This run uses the IHP SG13G2 PDK with a modified .lib file. The gates' delay, capacitance and power values were changed, so the results differ from those of the original IHP SG13G2. The other PDK files (.lef, .gds, wire RC) are unchanged.

[src/rtl/ifu_pc_redirect_pkg.sv]
`default_nettype none
// ============================================================================
// Module   : ifu_pc_redirect_pkg
// Purpose  : Shared constants and FSM encoding for the fetch-side PC redirect
// Revision : 1.0  initial release
// ============================================================================
package ifu_pc_redirect_pkg;

  localparam int          DATAWIDTH = 32;
  localparam logic [31:0] NOP_INSTR = 32'h0000_0013;
  localparam int          PC_INC    = 4;

  typedef enum logic {
    RUN   = 1'b0,
    FLUSH = 1'b1
  } fsm_state_t;

endpackage
`default_nettype wire

[src/rtl/ifu_pc_redirect_flush_counter.sv]
`default_nettype none
// ============================================================================
// Module   : ifu_flush_counter
// Purpose  : 2-bit loadable down-counter tracking remaining redirect bubbles
// Revision : 1.0  initial release
// ============================================================================
module ifu_flush_counter (
  input  logic       clk,
  input  logic       rst,
  input  logic       en,
  input  logic       load,
  input  logic [1:0] load_val,
  output logic [1:0] count,
  output logic       done
);

  always_ff @(posedge clk) begin
    if (rst) begin
      count <= 2'd0;
    end else if (load) begin
      count <= load_val;
    end else if (en && (count != 2'd0)) begin
      count <= count - 2'd1;
    end
  end

  // Last bubble is being issued when the count reaches one
  assign done = (count == 2'd1);

endmodule
`default_nettype wire

[src/rtl/ifu_pc_redirect.sv]
`default_nettype none
// ============================================================================
// Module   : ifu_pc_redirect
// Purpose  : PC and IF/ID register owner with stall hold, jump redirect and
//            bubble injection. Optional macro IFU_REDIRECT_STATS_EN adds a
//            saturating redirect counter output.
// Revision : 1.0  initial release
// ============================================================================
module ifu_pc_redirect #(
  parameter int                   DATAWIDTH    = ifu_pc_redirect_pkg::DATAWIDTH,
  parameter logic [DATAWIDTH-1:0] RESET_PC     = '0,
  parameter int                   FLUSH_CYCLES = 1
) (
  input  logic                 clk,
  input  logic                 rst,
  input  logic                 pipe_valid,
  input  logic                 jump_req,
  input  logic [DATAWIDTH-1:0] jump_target,
  input  logic [DATAWIDTH-1:0] imem_instr,
  output logic [DATAWIDTH-1:0] imem_addr,
  output logic [DATAWIDTH-1:0] ifid_pc,
  output logic [DATAWIDTH-1:0] ifid_instr,
  output logic                 ifid_valid
`ifdef IFU_REDIRECT_STATS_EN
  ,
  output logic [15:0]          redirect_count
`endif
);

  import ifu_pc_redirect_pkg::NOP_INSTR;
  import ifu_pc_redirect_pkg::PC_INC;
  import ifu_pc_redirect_pkg::fsm_state_t;
  import ifu_pc_redirect_pkg::RUN;
  import ifu_pc_redirect_pkg::FLUSH;

  localparam logic [DATAWIDTH-1:0] NOP_W      = DATAWIDTH'(NOP_INSTR);
  localparam logic [DATAWIDTH-1:0] PC_STEP    = DATAWIDTH'(PC_INC);
  localparam logic [1:0]           FLUSH_LOAD = 2'(FLUSH_CYCLES - 1);

  fsm_state_t           state_q, state_d;
  logic [DATAWIDTH-1:0] pc_q, pc_d;
  logic [DATAWIDTH-1:0] ifid_pc_d, ifid_instr_d;
  logic                 ifid_valid_d;
  logic                 redirect;
  logic                 cnt_load;
  logic                 cnt_en;
  logic                 cnt_done;
  logic [1:0]           cnt_value;
  logic                 unused_target_lsbs;

  // ifid_valid gates acceptance so a jump held across cycles redirects once
  assign redirect           = jump_req & pipe_valid & ifid_valid;
  assign cnt_en             = pipe_valid & (state_q == FLUSH);
  assign unused_target_lsbs = ^{jump_target[1:0], cnt_value};
  assign imem_addr          = pc_q;

  ifu_flush_counter u_flush_counter (
    .clk      (clk),
    .rst      (rst),
    .en       (cnt_en),
    .load     (cnt_load),
    .load_val (FLUSH_LOAD),
    .count    (cnt_value),
    .done     (cnt_done)
  );

  always_comb begin
    state_d      = state_q;
    pc_d         = pc_q;
    ifid_pc_d    = ifid_pc;
    ifid_instr_d = ifid_instr;
    ifid_valid_d = ifid_valid;
    cnt_load     = 1'b0;
    case (state_q)
      RUN: begin
        if (redirect) begin
          pc_d         = {jump_target[DATAWIDTH-1:2], 2'b00};
          ifid_pc_d    = '0;
          ifid_instr_d = NOP_W;
          ifid_valid_d = 1'b0;
          if (FLUSH_CYCLES > 1) begin
            state_d  = FLUSH;
            cnt_load = 1'b1;
          end
        end else if (pipe_valid) begin
          pc_d         = pc_q + PC_STEP;
          ifid_pc_d    = pc_q;
          ifid_instr_d = imem_instr;
          ifid_valid_d = 1'b1;
        end
      end
      FLUSH: begin
        // PC parks on the target while the remaining bubbles drain
        if (pipe_valid) begin
          ifid_pc_d    = '0;
          ifid_instr_d = NOP_W;
          ifid_valid_d = 1'b0;
          if (cnt_done) begin
            state_d = RUN;
          end
        end
      end
      default: begin
        state_d = RUN;
      end
    endcase
  end

  always_ff @(posedge clk) begin
    if (rst) begin
      state_q    <= RUN;
      pc_q       <= RESET_PC;
      ifid_pc    <= '0;
      ifid_instr <= NOP_W;
      ifid_valid <= 1'b0;
    end else begin
      state_q    <= state_d;
      pc_q       <= pc_d;
      ifid_pc    <= ifid_pc_d;
      ifid_instr <= ifid_instr_d;
      ifid_valid <= ifid_valid_d;
    end
  end

`ifdef IFU_REDIRECT_STATS_EN
  logic [15:0] redirect_count_q;

  always_ff @(posedge clk) begin
    if (rst) begin
      redirect_count_q <= 16'd0;
    end else if (redirect && (redirect_count_q != 16'hFFFF)) begin
      redirect_count_q <= redirect_count_q + 16'd1;
    end
  end

  assign redirect_count = redirect_count_q;
`endif

endmodule
`default_nettype wire

[config.mk]
export PLATFORM = ihp-sg13g2
export DESIGN_NAME = ifu_pc_redirect
export DESIGN_NICKNAME = d
export VERILOG_FILES = /design/src/rtl/ifu_pc_redirect_pkg.sv /design/src/rtl/ifu_pc_redirect_flush_counter.sv /design/src/rtl/ifu_pc_redirect.sv
export SDC_FILE = /design/constraint.sdc
export NUM_CORES = 1
export LEC_CHECK = 0
export BUFFER_PORTS_ARGS = -buffer_cell sg13g2_buf_2
export CAP_MARGIN = 20
export CORE_AREA = 20 20 160 163
export CTS_CLUSTER_SIZE = 5
export DETAILED_ROUTE_END_ITERATION = 10
export DIE_AREA = 0 0 180 183
export LIB_FILES = /design/modified/sg13g2_stdcell_typ_1p20V_25C.lib
export PLACE_DENSITY = 0.76
export RECOVER_POWER = 25
export SYNTH_ARGS = -nofsm -noshare
export SYNTH_HDL_FRONTEND = slang
export SYNTH_SLANG_ARGS = --single-unit
[constraint.sdc]
create_clock -name clk -period 1.96 [get_ports clk]
set_input_delay 0.196 -clock clk [delete_from_list [all_inputs] [get_ports clk]]
set_output_delay 0.196 -clock clk [all_outputs]
set_load 0.02 [all_outputs]
[ihp-sg13g2_excerpts/config.mk]
# Excerpt of ihp-sg13g2/config.mk
# The design's config.mk overrides what is set with ?=.
export DONT_USE_CELLS += \
sg13g2_lgcp_1 \
sg13g2_sighold \
sg13g2_slgcp_1 \
sg13g2_dfrbp_2
export IO_PLACER_V ?= Metal2
export IO_PLACER_H ?= Metal3
export CORE_MARGIN ?= 17.5
export PLACE_DENSITY ?= 0.65
export MIN_ROUTING_LAYER    ?= Metal2
export MAX_ROUTING_LAYER    ?= Metal5
[ihp-sg13g2_excerpts/tech.lef]
# Excerpt of ihp-sg13g2/lef/sg13g2_tech.lef
LAYER Metal1
  TYPE ROUTING ;
  DIRECTION HORIZONTAL ;
  PITCH 0.42 ;
  WIDTH 0.16 ;
END Metal1
LAYER Metal2
  TYPE ROUTING ;
  DIRECTION VERTICAL ;
  PITCH 0.48 ;
  WIDTH 0.20 ;
END Metal2
LAYER Metal3
  TYPE ROUTING ;
  DIRECTION HORIZONTAL ;
  PITCH 0.42 ;
  WIDTH 0.20 ;
END Metal3
LAYER Metal4
  TYPE ROUTING ;
  DIRECTION VERTICAL ;
  PITCH 0.48 ;
  WIDTH 0.20 ;
END Metal4
LAYER Metal5
  TYPE ROUTING ;
  DIRECTION HORIZONTAL ;
  PITCH 0.42 ;
  WIDTH 0.20 ;
END Metal5
# Excerpt of ihp-sg13g2/lef/sg13g2_stdcell.lef
SITE CoreSite
  CLASS CORE ;
  SIZE 0.48 BY 3.78 ;
END CoreSite
[ihp-sg13g2_excerpts/setRC.tcl]
# Excerpt of ihp-sg13g2/setRC.tcl
# Resistance in kohm and capacitance in pF, per um of wire. Final timing uses extracted values instead.
set_layer_rc -layer Metal2 -resistance 2.53519E-03 -capacitance 1.69121E-04
set_layer_rc -layer Metal3 -resistance 1.54329E-03 -capacitance 1.82832E-04
set_layer_rc -layer Metal4 -resistance 6.31424E-04 -capacitance 1.66454E-04
set_layer_rc -layer Metal5 -resistance 6.84051E-04 -capacitance 8.57431E-05
set_wire_rc -signal -resistance 2.07259E-03 -capacitance 1.73072E-04
set_wire_rc -clock -resistance 2.48603E-03 -capacitance 1.44812E-04
[ihp-sg13g2_excerpts/modified/cells.lib]
/* Modified .lib (not the original IHP SG13G2 values) */
/* Excerpt of the modified library that the flow read. It holds, for a selection of cell families,
   the type with the most total area after synthesis of the first run. Some cells of the worst setup
   path after synthesis of the first run are included. Some of that path's arcs have their delay
   table, with only the index points near the path's slews and loads. The other tables are samples,
   cut to their first index points. Everything else is left out. */
/* /design/modified/sg13g2_stdcell_typ_1p20V_25C.lib (modified) */
library (sg13g2_stdcell_typ_1p20V_25C) {
  delay_model : table_lookup;
  capacitive_load_unit (1,pf);
  leakage_power_unit : "1pW";
  time_unit : "1ns";
  voltage_unit : "1V";
  nom_voltage : 1.2;
  power_lut_template (POWER_7x7ds1) {
    variable_1 : input_transition_time;
    variable_2 : total_output_net_capacitance;
  }
  lu_table_template (TIMING_DELAY_7x7ds1) {
    variable_1 : input_net_transition;
    variable_2 : total_output_net_capacitance;
  }
  power_lut_template (passive_POWER_7x1ds1) {
    variable_1 : input_transition_time;
  }
  cell (sg13g2_a22oi_1) {
    area : 10.8486;
    cell_leakage_power : 104.149;
    pin (Y) {
      direction : "output";
      function : "!((A1*A2)+(B1*B2))";
      max_capacitance : 0.3;
      timing () {
        related_pin : "A1";
        timing_sense : negative_unate;
        timing_type : combinational;
        cell_rise (TIMING_DELAY_7x7ds1) {
          index_1 ("0.0186, 0.0966, 0.174");
          index_2 ("0.001, 0.0234");
          values ( \
            "0.0594828, 0.204105", \
            "0.0902308, 0.240742", \
            "0.108516, 0.271237" \
          );
        }
      }
      internal_power () {
        related_pin : "B2";
        rise_power (POWER_7x7ds1) {
          index_1 ("0.0186, 0.0966, 0.174");
          index_2 ("0.001, 0.0234");
          values ( \
            "0.00259161, 0.00283633", \
            "0.0023264, 0.00260987", \
            "0.00237889, 0.00259043" \
          );
        }
      }
    }
    pin (A1) {
      direction : "input";
      capacitance : 0.00307257;
    }
    pin (A2) {
      direction : "input";
      capacitance : 0.00306473;
    }
    pin (B1) {
      direction : "input";
      capacitance : 0.00300749;
    }
    pin (B2) {
      direction : "input";
      capacitance : 0.00298524;
    }
  }
  cell (sg13g2_and2_1) {
    area : 9.072;
    cell_leakage_power : 97.7031;
    pin (X) {
      direction : "output";
      function : "(A*B)";
      max_capacitance : 0.3;
    }
    pin (A) {
      direction : "input";
      capacitance : 0.00305107;
    }
    pin (B) {
      direction : "input";
      capacitance : 0.00304334;
    }
  }
  cell (sg13g2_and4_1) {
    area : 14.5152;
    pin (X) {
      direction : "output";
      function : "(A*B*C*D)";
      max_capacitance : 0.3;
      timing () {
        related_pin : "D";
        timing_sense : positive_unate;
        timing_type : combinational;
        cell_rise (TIMING_DELAY_7x7ds1) {
          index_1 ("0.0186, 0.0966");
          index_2 ("0.001, 0.0234");
          values ( \
            "0.22766, 0.362699", \
            "0.273219, 0.408882" \
          );
        }
      }
    }
    pin (A) {
      direction : "input";
      capacitance : 0.00284372;
    }
    pin (B) {
      direction : "input";
      capacitance : 0.00299495;
    }
    pin (C) {
      direction : "input";
      capacitance : 0.00298943;
    }
    pin (D) {
      direction : "input";
      capacitance : 0.00299898;
    }
  }
  cell (sg13g2_buf_1) {
    area : 7.2576;
    cell_leakage_power : 82.7377;
    pin (X) {
      direction : "output";
      function : "A";
      max_capacitance : 0.3;
    }
    pin (A) {
      direction : "input";
      capacitance : 0.0026029;
    }
  }
  cell (sg13g2_buf_4) {
    area : 14.5152;
    pin (X) {
      direction : "output";
      function : "A";
      max_capacitance : 1.2;
      timing () {
        related_pin : "A";
        timing_sense : positive_unate;
        timing_type : combinational;
        cell_rise (TIMING_DELAY_7x7ds1) {
          index_1 ("0.0186, 0.0966");
          index_2 ("0.001, 0.0936, 0.156");
          values ( \
            "0.105585, 0.218243, 0.283836", \
            "0.167717, 0.282137, 0.347389" \
          );
        }
      }
    }
    pin (A) {
      direction : "input";
      capacitance : 0.00425747;
    }
  }
  cell (sg13g2_dfrbpq_1) {
    area : 48.9888;
    cell_leakage_power : 633.04;
    pin (Q) {
      direction : "output";
      function : "IQ";
      max_capacitance : 0.3;
      timing () {
        related_pin : "CLK";
        timing_sense : non_unate;
        timing_type : rising_edge;
        cell_rise (TIMING_DELAY_7x7ds1) {
          index_1 ("0.0186, 0.0966");
          index_2 ("0.001, 0.0234, 0.039");
          values ( \
            "0.207895, 0.294669, 0.35228", \
            "0.257864, 0.345404, 0.403168" \
          );
        }
      }
    }
    pin (CLK) {
      direction : "input";
      capacitance : 0.00362828;
      internal_power () {
        rise_power (passive_POWER_7x1ds1) {
          index_1 ("0.0186, 0.0966");
          values ( \
            "0.00839557, 0.00810198" \
          );
        }
      }
    }
    pin (D) {
      direction : "input";
      capacitance : 0.0018597;
    }
    pin (RESET_B) {
      direction : "input";
      capacitance : 0.00666352;
    }
    ff (IQ,IQN) {
      clear : "RESET_B'";
      clocked_on : "CLK";
      next_state : "D";
    }
  }
  cell (sg13g2_inv_1) {
    area : 5.4432;
    cell_leakage_power : 86.3144;
    pin (Y) {
      direction : "output";
      function : "!(A)";
      max_capacitance : 0.3;
      timing () {
        related_pin : "A";
        timing_sense : negative_unate;
        timing_type : combinational;
        cell_rise (TIMING_DELAY_7x7ds1) {
          index_1 ("0.0186, 0.0966");
          index_2 ("0.001, 0.0234");
          values ( \
            "0.0255002, 0.105272", \
            "0.0493934, 0.15795" \
          );
        }
      }
    }
    pin (A) {
      direction : "input";
      capacitance : 0.0028101;
    }
  }
  cell (sg13g2_mux2_1) {
    area : 18.144;
    cell_leakage_power : 234.022;
    pin (X) {
      direction : "output";
      function : "(!S*A0)+(S*A1)";
      max_capacitance : 0.3;
      timing () {
        related_pin : "A0";
        timing_sense : positive_unate;
        timing_type : combinational;
        cell_rise (TIMING_DELAY_7x7ds1) {
          index_1 ("0.0186, 0.0966, 0.174");
          index_2 ("0.001, 0.0234, 0.039");
          values ( \
            "0.108867, 0.206182, 0.267351", \
            "0.157805, 0.255578, 0.31688", \
            "0.191107, 0.290111, 0.35161" \
          );
        }
      }
    }
    pin (A0) {
      direction : "input";
      capacitance : 0.00305861;
    }
    pin (A1) {
      direction : "input";
      capacitance : 0.00317307;
    }
    pin (S) {
      direction : "input";
      capacitance : 0.00555534;
    }
  }
  cell (sg13g2_nand2_1) {
    area : 7.2576;
    cell_leakage_power : 99.1196;
    pin (Y) {
      direction : "output";
      function : "!(A*B)";
      max_capacitance : 0.3;
    }
    pin (A) {
      direction : "input";
      capacitance : 0.00308795;
    }
    pin (B) {
      direction : "input";
      capacitance : 0.00318659;
    }
  }
  cell (sg13g2_nand3_1) {
    area : 9.072;
    pin (Y) {
      direction : "output";
      function : "!(A*B*C)";
      max_capacitance : 0.3;
      timing () {
        related_pin : "B";
        timing_sense : negative_unate;
        timing_type : combinational;
        cell_fall (TIMING_DELAY_7x7ds1) {
          index_1 ("0.0186, 0.0966");
          index_2 ("0.001, 0.0234, 0.039");
          values ( \
            "0.0751739, 0.265987, 0.397118", \
            "0.111814, 0.314522, 0.446314" \
          );
        }
      }
    }
    pin (A) {
      direction : "input";
      capacitance : 0.00308135;
    }
    pin (B) {
      direction : "input";
      capacitance : 0.00322015;
    }
    pin (C) {
      direction : "input";
      capacitance : 0.00318771;
    }
  }
  cell (sg13g2_nor2_1) {
    area : 7.2576;
    cell_leakage_power : 106.971;
    pin (Y) {
      direction : "output";
      function : "!(A+B)";
      max_capacitance : 0.3;
      timing () {
        related_pin : "A";
        timing_sense : negative_unate;
        timing_type : combinational;
        cell_rise (TIMING_DELAY_7x7ds1) {
          index_1 ("0.0186, 0.0966, 0.174");
          index_2 ("0.001, 0.0234, 0.039");
          values ( \
            "0.0637608, 0.262834, 0.399298", \
            "0.0997281, 0.310141, 0.447064", \
            "0.119271, 0.351418, 0.490088" \
          );
        }
      }
      internal_power () {
        related_pin : "B";
        rise_power (POWER_7x7ds1) {
          index_1 ("0.0186, 0.0966");
          index_2 ("0.001, 0.0234, 0.039");
          values ( \
            "0.00143851, 0.00170757, 0.00170918", \
            "0.00138479, 0.00154445, 0.00156732" \
          );
        }
      }
    }
    pin (A) {
      direction : "input";
      capacitance : 0.00349678;
    }
    pin (B) {
      direction : "input";
      capacitance : 0.00335692;
    }
  }
  cell (sg13g2_o21ai_1) {
    area : 9.072;
    cell_leakage_power : 82.316;
    pin (Y) {
      direction : "output";
      function : "!((A1+A2)*B1)";
      max_capacitance : 0.3;
      timing () {
        related_pin : "A2";
        timing_sense : negative_unate;
        timing_type : combinational;
        cell_rise (TIMING_DELAY_7x7ds1) {
          index_1 ("0.0186, 0.0966");
          index_2 ("0.001, 0.0234");
          values ( \
            "0.0941589, 0.348346", \
            "0.141515, 0.405707" \
          );
        }
      }
    }
    pin (A1) {
      direction : "input";
      capacitance : 0.00451788;
    }
    pin (A2) {
      direction : "input";
      capacitance : 0.0044764;
    }
    pin (B1) {
      direction : "input";
      capacitance : 0.0043009;
    }
  }
  cell (sg13g2_or4_2) {
    area : 16.3296;
    cell_leakage_power : 112.256;
    pin (X) {
      direction : "output";
      function : "(A+B+C+D)";
      max_capacitance : 0.6;
      timing () {
        related_pin : "A";
        timing_sense : positive_unate;
        timing_type : combinational;
        cell_rise (TIMING_DELAY_7x7ds1) {
          index_1 ("0.0186, 0.0966, 0.174");
          index_2 ("0.001, 0.0468");
          values ( \
            "0.0955893, 0.188605", \
            "0.151412, 0.244734", \
            "0.192049, 0.287586" \
          );
        }
      }
    }
    pin (A) {
      direction : "input";
      capacitance : 0.00315854;
    }
    pin (B) {
      direction : "input";
      capacitance : 0.00306901;
    }
    pin (C) {
      direction : "input";
      capacitance : 0.0030301;
    }
    pin (D) {
      direction : "input";
      capacitance : 0.00292501;
    }
  }
  cell (sg13g2_tiehi) {
    area : 7.2576;
    cell_leakage_power : 69.6793;
    pin (L_HI) {
      direction : "output";
      function : "1";
    }
  }
}
Results with the modified .lib:
# Word-level counts from Yosys, hierarchy flattened
# Index checks and enable logic that the tools add are counted.
[word_totals] output_inout_bits=97 ff_bits=100 word_cells=37 inputBits=68
[classes] reduce_logical=6 n_eq_ne=3 n_bitwise=4 muxes=16 addsub=2
[ops] cell="two-way mux 32 bit" count=8
[ops] cell="case mux 32 bit (2 select lines)" count=2
[ops] cell="adder 32 x 3 -> 32 bit (second input constant)" count=1
[ops] cell="two-way mux 1 bit" count=5
[ops] cell="AND reduction 2 bit" count=2
[ops] cell="nonzero test 2 bit" count=2
[ops] cell="bitwise AND 1 bit" count=3
[ops] cell="inequality test 3 bit (second input constant)" count=1
[ops] cell="== test 2 x 1 -> 1 bit (second input constant)" count=1
[ops] cell="inequality test 2 bit (second input constant)" count=1
[ops] cell="case mux 1 bit (2 select lines)" count=1
[ops] cell="OR reduction 2 bit" count=1
[ops] cell="subtractor 2 x 1 -> 2 bit (second input constant)" count=1
[ops] cell="logical AND 1 bit" count=1
[ops] cell="NOT 1 bit" count=1

# Depth between registers and ports, before layout
# Gate-level depths: netlist of the first run.
[logic_depth] depth_word=4 ltp_mapped=9 depth_no_buf=5

# Hierarchy
# Synthesis of the first run repeated with hierarchy kept, for this count alone.
[hier_totals] hier_cells=522 hier_area_um2=8666.4
[by_module_without_submodules] mod="ifu_pc_redirect" seq_area_each_um2=4604.9 area_each_um2=8465.1 n_inst=1 cells_each=509
[by_module_without_submodules] mod="ifu_flush_counter" seq_area_each_um2=98.0 area_each_um2=201.4 n_inst=1 cells_each=13

# Worst setup path before layout of the first run
# No wires, ideal clock.
[synth_path] path_kind="reg2reg" startpoint="register pc_q[21], in the netlist imem_addr[21]" endpoint="register pc_q[29], in the netlist imem_addr[29]" path_slack_ps=-142 t_arrival_ps=1935 path_stages_with_launch=9 setup_ps=167 required_time_ps=1793 path_cell_list="dfrbpq_1 > and4_1 > buf_4 > and4_1 > buf_4 > nand3_1 > buf_4 > o21ai_1 > and3_1"
[synth_via] elab_chain_cells=3
[synth_rtl] element="start, declared" line_no="ifu_pc_redirect.sv:41" text="logic [DATAWIDTH-1:0] pc_q, pc_d;"
[synth_rtl] element="start signal, assigned" line_no="ifu_pc_redirect.sv:118" text="pc_q <= pc_d;"
[synth_rtl] element="adder 32 x 3 -> 32 bit" line_no="ifu_pc_redirect.sv:86" text="pc_d = pc_q + PC_STEP;"
[synth_rtl] element="two-way mux 32 bit" line_no="ifu_pc_redirect.sv:85" text="end else if (pipe_valid) begin"
[synth_rtl] element="two-way mux 32 bit" line_no="ifu_pc_redirect.sv:76" text="if (redirect) begin"
# No other way between the ends. The select of a mux whose other input is x is not followed.
# A chain may end at the register's enable or synchronous reset.

# Worst setup path after layout of the first run
[layout_path] startpoint="register pc_q[11], in the netlist imem_addr[11]" endpoint="register pc_q[30], in the netlist imem_addr[30]"
# The elaborated chain is that of the path after synthesis.

# The excerpt's cells in the synthesized netlist of the first run
[synth_cells_by_type] cell="dfrbpq_1" count=96 area_um2=4702.9
[synth_cells_by_type] cell="a22oi_1" count=73 area_um2=791.9
[synth_cells_by_type] cell="nor2_1" count=91 area_um2=660.4
[synth_cells_by_type] cell="o21ai_1" count=35 area_um2=317.5
[synth_cells_by_type] cell="buf_1" count=35 area_um2=254.0
[synth_cells_by_type] cell="nand2_1" count=31 area_um2=225.0
[synth_cells_by_type] cell="nand3_1" count=14 area_um2=127.0
[synth_cells_by_type] cell="and2_1" count=11 area_um2=99.8
[synth_cells_by_type] cell="and4_1" count=5 area_um2=72.6
[synth_cells_by_type] cell="buf_4" count=5 area_um2=72.6
[synth_cells_by_type] cell="mux2_1" count=4 area_um2=72.6
[synth_cells_by_type] cell="inv_1" count=8 area_um2=43.5
[synth_cells_by_type] cell="or4_2" count=1 area_um2=16.3
[synth_cells_by_type] cell="tiehi" count=1 area_um2=7.3
[synth_cells_by_type] cell="other types (16)" count=108 area_um2=1164.8
[synth_cells_by_type] cell="all cells" count=518 area_um2=8628.3

# Cell delays on the worst setup path before layout of the first run
# No wires, ideal clock.
[synth_path_start] path_kind="reg2reg" launch_clock_arrival_ns=0.0000
[synth_path_arcs] cell="dfrbpq_1" pins="CLK -> Q" edge_in_out="rise -> rise" input_transition_ns=0.0000 load_cap_pF=0.0386 cell_delay_ns=0.3385
[synth_path_arcs] cell="and4_1" pins="C -> X" edge_in_out="rise -> rise" input_transition_ns=0.2178 load_cap_pF=0.0044 cell_delay_ns=0.3395
[synth_path_arcs] cell="buf_4" pins="A -> X" edge_in_out="rise -> rise" input_transition_ns=0.0792 load_cap_pF=0.0165 cell_delay_ns=0.1729
[synth_path_arcs] cell="and4_1" pins="D -> X" edge_in_out="rise -> rise" input_transition_ns=0.0539 load_cap_pF=0.0044 cell_delay_ns=0.2690
[synth_path_arcs] cell="buf_4" pins="A -> X" edge_in_out="rise -> rise" input_transition_ns=0.0773 load_cap_pF=0.0159 cell_delay_ns=0.1707
[synth_path_arcs] cell="nand3_1" pins="B -> Y" edge_in_out="rise -> fall" input_transition_ns=0.0530 load_cap_pF=0.0041 cell_delay_ns=0.1182
[synth_path_arcs] cell="buf_4" pins="A -> X" edge_in_out="fall -> fall" input_transition_ns=0.1168 load_cap_pF=0.0174 cell_delay_ns=0.1758
[synth_path_arcs] cell="o21ai_1" pins="A2 -> Y" edge_in_out="fall -> rise" input_transition_ns=0.0473 load_cap_pF=0.0030 cell_delay_ns=0.1350
[synth_path_arcs] cell="and3_1" pins="A -> X" edge_in_out="rise -> rise" input_transition_ns=0.1220 load_cap_pF=0.0018 cell_delay_ns=0.2155
[synth_path_end] t_arrival_ns=1.9351 required_time_ns=1.7934 path_slack_ns=-0.1417

Results with the modified .lib:
==> flow_metrics.py, run 1 <==
metrics = {
    "status": {
        "result_of_the_run": "finished with violations",
        "failed_checks": "fanout limit",
    },
    "global_routing": {
        "grt_first_pass_wirelength_microns": 35970,
        "first_global_vias": 5032,
        "grt_use_total": 0.09599,
        "grt_start_max_net_pins": 17,
        "antenna_found_initial": 0,
        "globalRouteOverflowTotal": 0,
    },
    "detailed_routing": {
        "via_per_inst": 5.567,
        "metal4_length_microns": 896,
        "metal3_wirelength_microns": 10110,
        "ant_nets": 0,
        "routed-via-count": 5021,
        "wl_per_cell_microns": 26.11,
        "drc_violations_left": 0,
        "drtPass1Iterations": 5,
        "route.layer.metal2.wl_microns": 12530,
        "wirelength_microns": 23550,
        "drt-initial-drc-count": 251,
    },
    "cts": {
        "num_cts_buffers": 17,
        "tritoncts_clock_tree": "built",
        "cell_chosen_for_the_clock_root": "sg13g2_buf_8",
        "clock_sinks": 96,
        "skew_pair_late_insertion_delay_ns": 0.51,
        "h_tree_depth": 4,
        "ctsLongestPathBuffers": 2,
        "worst_setup_hold_path_clk_slew_ns": 0.05,
    },
    "setup_path": {
        "reg2reg_depth": 6,
        "crit_required_ns": 2.29,
        "setup.worst_path.end_class": "register",
        "worstSetupStartpointType": "register",
        "worstPathArrival_ns": 2.27,
        "criticalPathCategory": "reg2reg",
        "cp_max_fo": 5,
    },
    "timing": {
        "timing_worst_slew_pin_value_ns": 0.3255,
        "final_hold_viol_count": 0,
        "timing.fmax_ghz": 0.5151,
        "setup_violations": 0,
        "slew_violations": 0,
        "fin_worst_skew_ns": 0.009029,
        "rsz_0062_raised_after_global_routing": "true",
        "fin_crit_sh": 0.9906,
        "relSlewSlack": 0.8702,
        "finalCriticalPeriod_ns": 1.942,
        "drv_fanout": 1,
        "timing.setup.tns_ns": 0,
    },
    "logic_synthesis": {
        "synthesis.area_per_instance_sq_um": 16.66,
        "synth-seq-cells": 96,
        "synth_area_sq_um": 8631,
        "synth.distinct_cells": 30,
        "syn_inst": 518,
        "postSynth.topFlopCell": "sg13g2_dfrbpq_1",
        "synth-seq-area-share": 0.5451,
        "yosysWarnings": 1,
    },
    "floorplanning": {
        "die_y_microns": 183,
        "core_sq_um": 19540,
        "placementRows": 37,
        "floorplan.die.width_microns": 180,
        "well_taps": 0,
        "start_util": 0.4418,
        "floorplan.io_pins": 165,
        "die_area_sq_um": 32940,
    },
    "hold_path": {
        "timing.hold.worst_path_depth": 3,
        "min_path_type": "in2reg",
    },
    "power_and_ir_drop": {
        "cellLeakagePower_nw": 567.7,
        "power-per-cell-area_nw_per_um2": 341.2,
        "vdd_ir_max_v": 0.004486,
    },
    "finish": {
        "nets": 957,
        "most_common_library_cell_in_the_layout_ignoring_fill_and_taps": "sg13g2_buf_1",
        "drive_above_1_share": 0.2040,
        "antennaDiodeCount": 0,
        "mostFrequentLayoutCells": "sg13g2_buf_1, sg13g2_buf_2, sg13g2_tiehi",
        "fin_util": 0.6500,
        "flow.area_growth_from_synthesis_pct": 47.13,
    },
    "placement": {
        "place.port_buffers": 158,
        "half_perimeter_wire_length_after_detailed_placement_microns": 18260,
        "gp_congestion": 0.5806,
    },
    "flow_run": {
        "cap_viol_max_count": 0,
    },
}
## synth_stat cells (all sizes together), types with 4 or more instances
cell type / instances / area, sq um
mux2: 4 / 72.58
nand3: 14 / 127.0
nor2: 91 / 660.4
a21o: 6 / 76.20
a21oi: 28 / 254.0
a221oi: 5 / 72.58
nor3: 17 / 168.7
nand2: 31 / 225.0
and3: 5 / 63.50
o21ai: 35 / 317.5
nand2b: 7 / 63.50
nor2b: 5 / 45.36
inv: 8 / 43.55
and2: 11 / 99.79
dfrbpq: 96 / 4703
buf: 56 / 529.8
and4: 6 / 88.91
a22oi: 73 / 791.9
nand4: 10 / 108.9
## layout make-up
type                    instances  area (sq um)
inverters                       8         43.55
fillers                      1000          6837
tie cells                     100         725.8
repair buffers                310          2967
clock buffers                  32         858.2
flip-flops and latches         96          4723
multi-input cells             356          3382
## worst max-delay path: stages (launching register included)
cell and delay (ns):
sg13g2_dfrbpq_2 0.29, sg13g2_nand4_1 0.22, sg13g2_nor3_2 0.36, sg13g2_buf_2 0.26, sg13g2_and3_2 0.29, sg13g2_mux2_1 0.26
sg13g2_a21oi_1 0.07
## power by group
group	total [W]	switching [W]	internal (W)
combinational	0.000389	0.000241	0.000148
sequential	0.00208	0.0000260	0.00205
clock	0.00186	0.000710	0.00115
total	0.00433	0.000977	0.00335
## per-stage QoR
| stage | hold slack, ns | cells | total power (W) | instance area (sq um) | worst slack [ns] |
|---|---|---|---|---|---|
| 2_1_floorplan | 0.3370 | 616 | 0.002295 | 9370 | -0.02098 |
| 6_report | 0.02155 | 902 | 0.004333 | 12700 | 0.01848 |
| 3_5_place_dp | 0.4129 | 826 | 0.002454 | 11210 | 0.01490 |
| 4_1_cts | 0.001725 | 894 | 0.004357 | 12650 | 0.002182 |
| 5_1_grt | 0.01857 | 902 | 0.004484 | 12700 | -0.09577 |
| 3_3_place_gp | 0.4018 | 826 | 0.002440 | 11210 | 0.06273 |
## per-layer routing
| layer | track usage | vias up | share of wire |
|---|---|---|---|
| Metal2 | 0.2530 | 2272 | 0.53 |
| Metal4 | 0 | 3 | 0.038 |
| Metal5 | 0 | - | 0.00089 |
| Metal3 | 0.1447 | 172 | 0.43 |
| Metal1 | - | 2574 | - |
## cell families (layout without fill, tap and decap cells)
| family | Yosys count | count (layout) | synth area share |
|---|---|---|---|
| AND/OR/NAND/NOR | 205 | 205 | 0.2031 |
| AO/OA/AOI/OAI | 147 | 147 | 0.1753 |
| flip-flops | 96 | 96 | 0.5451 |
| buffers and inverters | 64 | 350 | 0.06645 |
| multiplexers | 4 | 4 | 0.008411 |
| other | 2 | 100 | 0.001682 |
## final timing paths
kind / from / end / slack, ns
worst min register to register: ifid_pc[29]$_SDFFE_PP0P_ / ifid_pc[29]$_SDFFE_PP0P_ / 0.44
worst max register to register: imem_addr[11]$_SDFFE_PP0P_ / imem_addr[30]$_SDFFE_PP0P_ / 0.02
worst min-delay path: jump_target[17] / imem_addr[17]$_SDFFE_PP0P_ / 0.02
worst max-delay path: imem_addr[11]$_SDFFE_PP0P_ / imem_addr[30]$_SDFFE_PP0P_ / 0.02
## flip-flops by register name (all words and copies together) (netlist names)
name	count
ifid_instr	32
ifid_pc	30
ifid_valid	1
imem_addr	30
state_q	1
u_flush_counter.count	2
## what timing repair did
item                       in CTS  in global routing
setup buffers                   1                  8
hold buffers                   35                  0
setup endpoints to repair       2                 20
cloned                          0                  0
pin swaps                       1                 21
hold endpoints to repair       35                  0
gates resized for setup         1                 16
Note: power is estimated with default switching activity, not from simulation.
==> inputs of run 2 (changes only) <==
--- a/config.mk
+++ b/config.mk
@@ -12,7 +12,7 @@
 export DETAILED_ROUTE_END_ITERATION = 10
 export DIE_AREA = 0 0 180 183
 export LIB_FILES = /design/modified/sg13g2_stdcell_typ_1p20V_25C.lib
-export PLACE_DENSITY = 0.76
+export PLACE_DENSITY = 0.74
 export RECOVER_POWER = 25
 export SYNTH_ARGS = -nofsm -noshare
 export SYNTH_HDL_FRONTEND = slang
Results with the modified .lib:
==> run 2 against run 1 <==
Against the previous run:
- the run ends with fanout limit, setup timing unresolved
- clock power barely moved
- count of clock-buffer cells in the layout is 1 lower
- sequential power is essentially flat
- critical path depth grew 1
- worst hold slack improved by 0.019 ns
- maximum frequency down 1.2%
- combinational power decreased by 2%
- clock skew up 0.0024 ns
- final area down 0.64%
- via count fell by 0.76%
- wire length shrank 1.2%
- global-route usage shrank 0.11 points
- highest routed layer is now Metal4
==> flow_metrics.py, run 2 (synthesis results as in run 1) <==
metrics = {
    "floorplanning": {
        "die_area_sq_um": 32940,
        "well_taps": 0,
        "start_util": 0.4418,
        "core_sq_um": 19540,
        "floorplan.io_pins": 165,
        "placementRows": 37,
        "die_y_microns": 183,
        "floorplan.die.width_microns": 180,
    },
    "detailed_routing": {
        "drtPass1Iterations": 4,
        "wirelength_microns": 23270,
        "routed-via-count": 4983,
        "drt-initial-drc-count": 297,
        "drc_violations_left": 0,
        "wl_per_cell_microns": 25.91,
        "via_per_inst": 5.549,
        "ant_nets": 0,
    },
    "timing": {
        "setup_violations": 2,
        "fin_crit_sh": 1.003,
        "rsz_0062_raised_after_global_routing": "true",
        "worst_hold_slack_ns": 0.04087,
        "final_hold_viol_count": 0,
        "relSlewSlack": 0.8023,
        "finalCriticalPeriod_ns": 1.966,
        "drv_fanout": 1,
        "timing.fmax_ghz": 0.5087,
        "slew_violations": 0,
        "fin_worst_skew_ns": 0.01141,
        "timing_worst_slew_pin_value_ns": 0.4957,
        "timing.setup.tns_ns": -0.006810,
        "worst_slack_ns": -0.005803,
    },
    "setup_path": {
        "crit_slowest_cell": "sg13g2_nand4_1",
        "criticalPathCategory": "reg2reg",
        "worstPathArrival_ns": 2.29,
        "crit_path_cell_trace": "nand4_1 -> nor3_2 -> buf_8 -> buf_2 -> and3_1 -> mux2_1 -> a21oi_1",
        "timing.critical_path.slowest_cell_delay_ns": 0.30,
        "crit_required_ns": 2.29,
        "setup.worst_path.end_class": "register",
        "worstSetupStartpointType": "register",
        "cp_max_fo": 8,
        "worst_path_dominant_cell_family": "simple AND/OR/NAND/NOR gates",
        "cp.buffers_inverters": 2,
    },
    "finish": {
        "largest-register": "ifid_instr",
        "most_common_library_cell_in_the_layout_ignoring_fill_and_taps": "sg13g2_buf_2",
        "max_ffs_per_register": 32,
        "mostFrequentLayoutCells": "sg13g2_buf_2, sg13g2_buf_1, sg13g2_tiehi",
        "drive_above_1_share": 0.2082,
        "flow.area_growth_from_synthesis_pct": 46.18,
        "nets": 954,
        "fin_util": 0.6459,
        "antennaDiodeCount": 0,
    },
    "cts": {
        "h_tree_depth": 4,
        "skew_pair_late_insertion_delay_ns": 0.50,
        "num_cts_buffers": 17,
        "ctsLongestPathBuffers": 2,
        "worst_setup_hold_path_clk_slew_ns": 0.05,
        "tritoncts_clock_tree": "built",
        "clock_sinks": 96,
        "cell_chosen_for_the_clock_root": "sg13g2_buf_8",
    },
    "global_routing": {
        "antenna_found_initial": 0,
        "globalRouteOverflowTotal": 0,
        "grt_use_total": 0.09489,
        "grt_first_pass_wirelength_microns": 35450,
        "grt_start_max_net_pins": 17,
        "first_global_vias": 4959,
    },
    "power_and_ir_drop": {
        "power_w": 0.004314,
        "power-per-cell-area_nw_per_um2": 341.9,
        "vdd_ir_max_v": 0.008228,
        "cellLeakagePower_nw": 570.2,
    },
    "flow_run": {
        "cap_viol_max_count": 0,
    },
    "placement": {
        "gp_congestion": 0.5837,
        "pre_cts_slack_ns": -0.04127,
        "place.port_buffers": 158,
        "half_perimeter_wire_length_after_detailed_placement_microns": 18060,
    },
    "status": {
        "result_of_the_run": "finished with violations",
        "failed_checks": "fanout limit, setup timing",
    },
    "hold_path": {
        "min_path_type": "in2reg",
    },
}
-- run 2: tightest hold or removal path: stages --
cell            delay, ns
sg13g2_buf_2         0.09
sg13g2_a22oi_1       0.12
sg13g2_a21oi_1       0.09
-- run 2: layer usage --
metal / vias to the layer above / GRT usage / wire, microns
Metal5: - / 0 / 0
Metal4: 0 / 0 / 819
Metal3: 157 / 0.1395 / 9815
Metal2: 2258 / 0.2548 / 12630
Metal1: 2568 / - / -
-- run 2: path summary, 6_finish.rpt --
kind	slack, ns	depth (start not counted)	startpoint	end
setup / recovery	-0.006	7	imem_addr[6]$_SDFFE_PP0P_	imem_addr[30]$_SDFFE_PP0P_
hold / removal	0.04	3	jump_target[28]	imem_addr[28]$_SDFFE_PP0P_
setup reg to reg	-0.006	7	imem_addr[6]$_SDFFE_PP0P_	imem_addr[30]$_SDFFE_PP0P_
hold reg to reg	0.43	2	ifid_pc[26]$_SDFFE_PP0P_	ifid_pc[26]$_SDFFE_PP0P_
-- run 2: timing repair --
item	in CTS	in global routing
endpoints found under the hold margin	34	0
gates resized for setup	2	9
pin swaps	6	11
endpoints found under the setup margin	4	16
setup buffers	5	1
hold buffers	34	0
-- run 2: area by class of cell --
cell class / count / area (sq um)
Fill cell: 1005 / 6918
Timing Repair Buffer: 307 / 2923
Clock buffer: 31 / 851.0
Multi-Input combinational cell: 356 / 3353
Tie cell: 100 / 725.8
Inverter: 8 / 43.55
Sequential cell: 96 / 4721
-- run 2: where the power goes --
group / switching, W / internal, W
registers: 0.0000246 / 0.00205
clock network: 0.000705 / 0.00115
logic: 0.000239 / 0.000143
total: 0.000969 / 0.00334
-- run 2: per-stage QoR --
| stage | instance area, sq um | std cells |
|---|---|---|
| final | 12620 | 898 |
| after global routing | 12620 | 898 |
| after CTS | 12680 | 897 |
| after detailed placement | 11220 | 827 |
| after global placement | 11210 | 826 |
| after floorplan | 9370 | 616 |
==> inputs of run 3 (changes only) <==
--- a/config.mk
+++ b/config.mk
@@ -16,4 +16,5 @@
 export RECOVER_POWER = 25
 export SYNTH_ARGS = -nofsm -noshare
 export SYNTH_HDL_FRONTEND = slang
+export SYNTH_HIERARCHICAL = 1
 export SYNTH_SLANG_ARGS = --single-unit
Results with the modified .lib:
==> run 3 against run 2 <==
Against the previous run:
- the run still ends with fanout limit, setup timing unresolved
- cell count grew 2.0%
- worst hold slack lost 0.0065 ns
- maximum frequency shrank 1.3%
- synthesized cell count grew 0.77%
- critical endpoint is now imem_addr[31]$_SDFFE_PP0P_
==> flow_metrics.py, run 3 <==
metrics = {
    "detailed_routing": {
        "metal4_length_microns": 1410,
        "routed-via-count": 5184,
        "wirelength_microns": 23520,
        "via_per_inst": 5.659,
        "ant_nets": 0,
        "drc_violations_left": 0,
        "drt-initial-drc-count": 333,
        "drtPass1Iterations": 5,
        "wl_per_cell_microns": 25.67,
        "route.layer.metal2.wl_microns": 12820,
        "metal3_wirelength_microns": 9262,
    },
    "power_and_ir_drop": {
        "p_seq_frac": 0.481,
        "power-per-cell-area_nw_per_um2": 338.2,
        "p_clk_frac": 0.428,
        "vdd_ir_max_v": 0.01121,
        "switching_share": 0.2249,
        "cell_internal_power_w": 0.003355,
        "power_w": 0.004329,
        "power.combinational.fraction": 0.092,
        "netSwitchingPower_w": 0.0009738,
        "cellLeakagePower_nw": 557.5,
    },
    "floorplanning": {
        "floorplan.die.width_microns": 180,
        "floorplan.io_pins": 165,
        "start_util": 0.4438,
        "well_taps": 0,
        "core_sq_um": 19540,
        "die_area_sq_um": 32940,
        "die_y_microns": 183,
        "placementRows": 37,
    },
    "finish": {
        "nets": 971,
        "largest-register": "ifid_instr",
        "mostFrequentLayoutCells": "sg13g2_buf_1, sg13g2_buf_2, sg13g2_tiehi",
        "drive_above_1_share": 0.1921,
        "antennaDiodeCount": 0,
        "flow.area_growth_from_synthesis_pct": 47.68,
        "most_common_library_cell_in_the_layout_ignoring_fill_and_taps": "sg13g2_buf_1",
        "max_ffs_per_register": 32,
    },
    "logic_synthesis": {
        "synthesis.area_per_instance_sq_um": 16.61,
        "postSynth.topFlopCell": "sg13g2_dfrbpq_1",
        "synth-seq-cells": 96,
        "synth-seq-area-share": 0.5427,
        "synth_area_sq_um": 8669,
        "synth_commonest_cells": "sg13g2_dfrbpq_1, sg13g2_nor2_1, sg13g2_a22oi_1, sg13g2_buf_1, sg13g2_nand2_1",
        "yosysWarnings": 4,
        "syn_inst": 522,
        "synth.top_cell.area_share": 0.5427,
        "synth.distinct_cells": 31,
        "netlist_top_cells_area": "sg13g2_dfrbpq_1, sg13g2_a22oi_1, sg13g2_nor2_1",
        "post-synth-top-count-cell": "sg13g2_dfrbpq_1",
        "yosysTopAreaCell": "sg13g2_dfrbpq_1",
    },
    "cts": {
        "worst_setup_hold_path_clk_slew_ns": 0.05,
        "num_cts_buffers": 17,
        "skew_pair_late_insertion_delay_ns": 0.50,
        "clock_sinks": 96,
        "cell_chosen_for_the_clock_root": "sg13g2_buf_8",
        "h_tree_depth": 4,
        "tritoncts_clock_tree": "built",
        "ctsLongestPathBuffers": 2,
    },
    "global_routing": {
        "globalRouteOverflowTotal": 0,
        "grt_use_total": 0.09655,
        "antenna_found_initial": 0,
        "grt_start_max_net_pins": 17,
        "first_global_vias": 5228,
        "grt_first_pass_wirelength_microns": 36430,
    },
    "setup_path": {
        "cp.buffers_inverters": 0,
        "worst_path_dominant_cell_family": "simple AND/OR/NAND/NOR gates",
        "setup.worst_path.end_class": "register",
        "crit_required_ns": 2.30,
        "worst_path_most_repeated_cell": "sg13g2_nand4_1",
        "r2r-end": "imem_addr[31]$_SDFFE_PP0P_",
        "worstPathArrival_ns": 2.34,
        "criticalPathCategory": "reg2reg",
        "cp_max_fo": 6,
        "crit_slowest_cell": "sg13g2_nor4_1",
        "rr_startpoint": "imem_addr[19]$_SDFFE_PP0P_",
        "reg2reg_slack_ns": -0.03,
        "crit_path_cell_trace": "nand4_1 -> nor4_1 -> nand4_1 -> nor2_1 -> mux2_1",
        "worstSetupStartpointType": "register",
        "timing.critical_path.slowest_cell_delay_ns": 0.38,
        "reg2reg_depth": 5,
    },
    "timing": {
        "setup_violations": 3,
        "finalCriticalPeriod_ns": 1.992,
        "fin_crit_sh": 1.017,
        "timing_worst_slew_pin_value_ns": 0.4215,
        "slew_violations": 0,
        "drv_fanout": 1,
        "fin_worst_skew_ns": 0.005741,
        "relSlewSlack": 0.8319,
        "worst_slack_ns": -0.03249,
        "timing.setup.tns_ns": -0.06086,
        "final_hold_viol_count": 0,
        "timing.fmax_ghz": 0.5019,
        "rsz_0062_raised_after_global_routing": "true",
    },
    "placement": {
        "place.port_buffers": 158,
        "gp_congestion": 0.5658,
        "pre_cts_slack_ns": -0.06137,
        "half_perimeter_wire_length_after_detailed_placement_microns": 18700,
    },
    "flow_run": {
        "cap_viol_max_count": 0,
    },
    "hold_path": {
        "hold_path.startpoint": "jump_target[23]",
        "min_path_type": "in2reg",
        "min_to": "imem_addr[23]$_SDFFE_PP0P_",
        "timing.hold.worst_path_depth": 4,
    },
    "status": {
        "result_of_the_run": "finished with violations",
        "failed_checks": "fanout limit, setup timing",
    },
}
[run 3: cell types whose count changed after synthesis, moves of 4 or more]
cell | previous run | this run
sg13g2_nor3_1 | 15 | 9
sg13g2_buf_8 | 4 | 0
sg13g2_a221oi_1 | 5 | 9
sg13g2_mux2_1 | 4 | 10
sg13g2_nand4_1 | 10 | 6
sg13g2_o21ai_1 | 35 | 31
[run 3: worst max path at each step]
stage,startpoint,to,slack (ns),cells past startpoint
finish,imem_addr[19]$_SDFFE_PP0P_,imem_addr[31]$_SDFFE_PP0P_,-0.03,5
floorplan,imem_addr[15]$_SDFFE_PP0P_,imem_addr[26]$_SDFFE_PP0P_,0.005,6
CTS,imem_addr[12]$_SDFFE_PP0P_,imem_addr[15]$_SDFFE_PP0P_,-0.005,7
detailed placement,imem_addr[13]$_SDFFE_PP0P_,imem_addr[26]$_SDFFE_PP0P_,-0.06,5
global placement,imem_addr[12]$_SDFFE_PP0P_,imem_addr[26]$_SDFFE_PP0P_,-0.007,6
global route,imem_addr[4]$_SDFFE_PP0P_,imem_addr[26]$_SDFFE_PP0P_,-0.13,6
[run 3: cells by family (layout without fill, tap and decap cells)]
family / Yosys count / in the layout / synth area share
and+or+nand+nor: 205 / 205 / 0.2012
AOI/OAI and AO/OA: 150 / 150 / 0.1801
DFF: 96 / 96 / 0.5427
buffers and inverters: 57 / 348 / 0.05087
muxes: 10 / 10 / 0.02094
other: 3 / 106 / 0.002512
xor gates and xnor gates: 1 / 1 / 0.001675
[run 3: cell type report]
cell class,count,area [sq um]
clock buffer,32,858.2
fill,995,6733
inverter,7,38.10
multi-input combinational,366,3536
sequential,96,4705
tie,106,769.3
timing repair buffer,309,2896
[run 3: tightest hold or removal path, delay by kind of cell]
kind / cells / cell delay (ns)
compound gates: 2 / 0.16
buf+inv: 1 / 0.08
simple gates: 1 / 0.05
[run 3: routing by layer]
layer   GRT usage  part of all wire
Metal3     0.1374              0.39
Metal5          0            0.0011
Metal2     0.2608              0.55
Metal4   0.004699             0.060
[run 3: per-stage QoR]
step	cell area, sq um	cells	util	hold WS, ns
detailed placement	11380	846	0.5825	0.4026
floorplan	9419	625	-	0.2679
global placement	11370	844	0.5818	0.3969
finish	12800	916	0.6553	0.03433
global route	12800	916	0.6553	0.01820
CTS	12800	915	0.6552	0.002874
[run 3: timing repair]
| action | CTS | global route |
|---|---|---|
| pin swaps | 1 | 11 |
| endpoints found under the hold margin | 32 | 0 |
| setup endpoints to repair | 6 | 55 |
| setup buffers | 5 | 2 |
| hold buffers | 32 | 0 |
| resized for setup | 0 | 18 |
[run 3: power by group through the flow]
stage	registers, W	logic (W)	clock network (W)
finish	0.00208	0.000398	0.00185
global route	0.00208	0.000439	0.00195
CTS	0.00208	0.000395	0.00188
detailed placement	0.00211	0.000359	0
global placement	0.00211	0.000347	0
floorplan	0.00215	0.000156	0
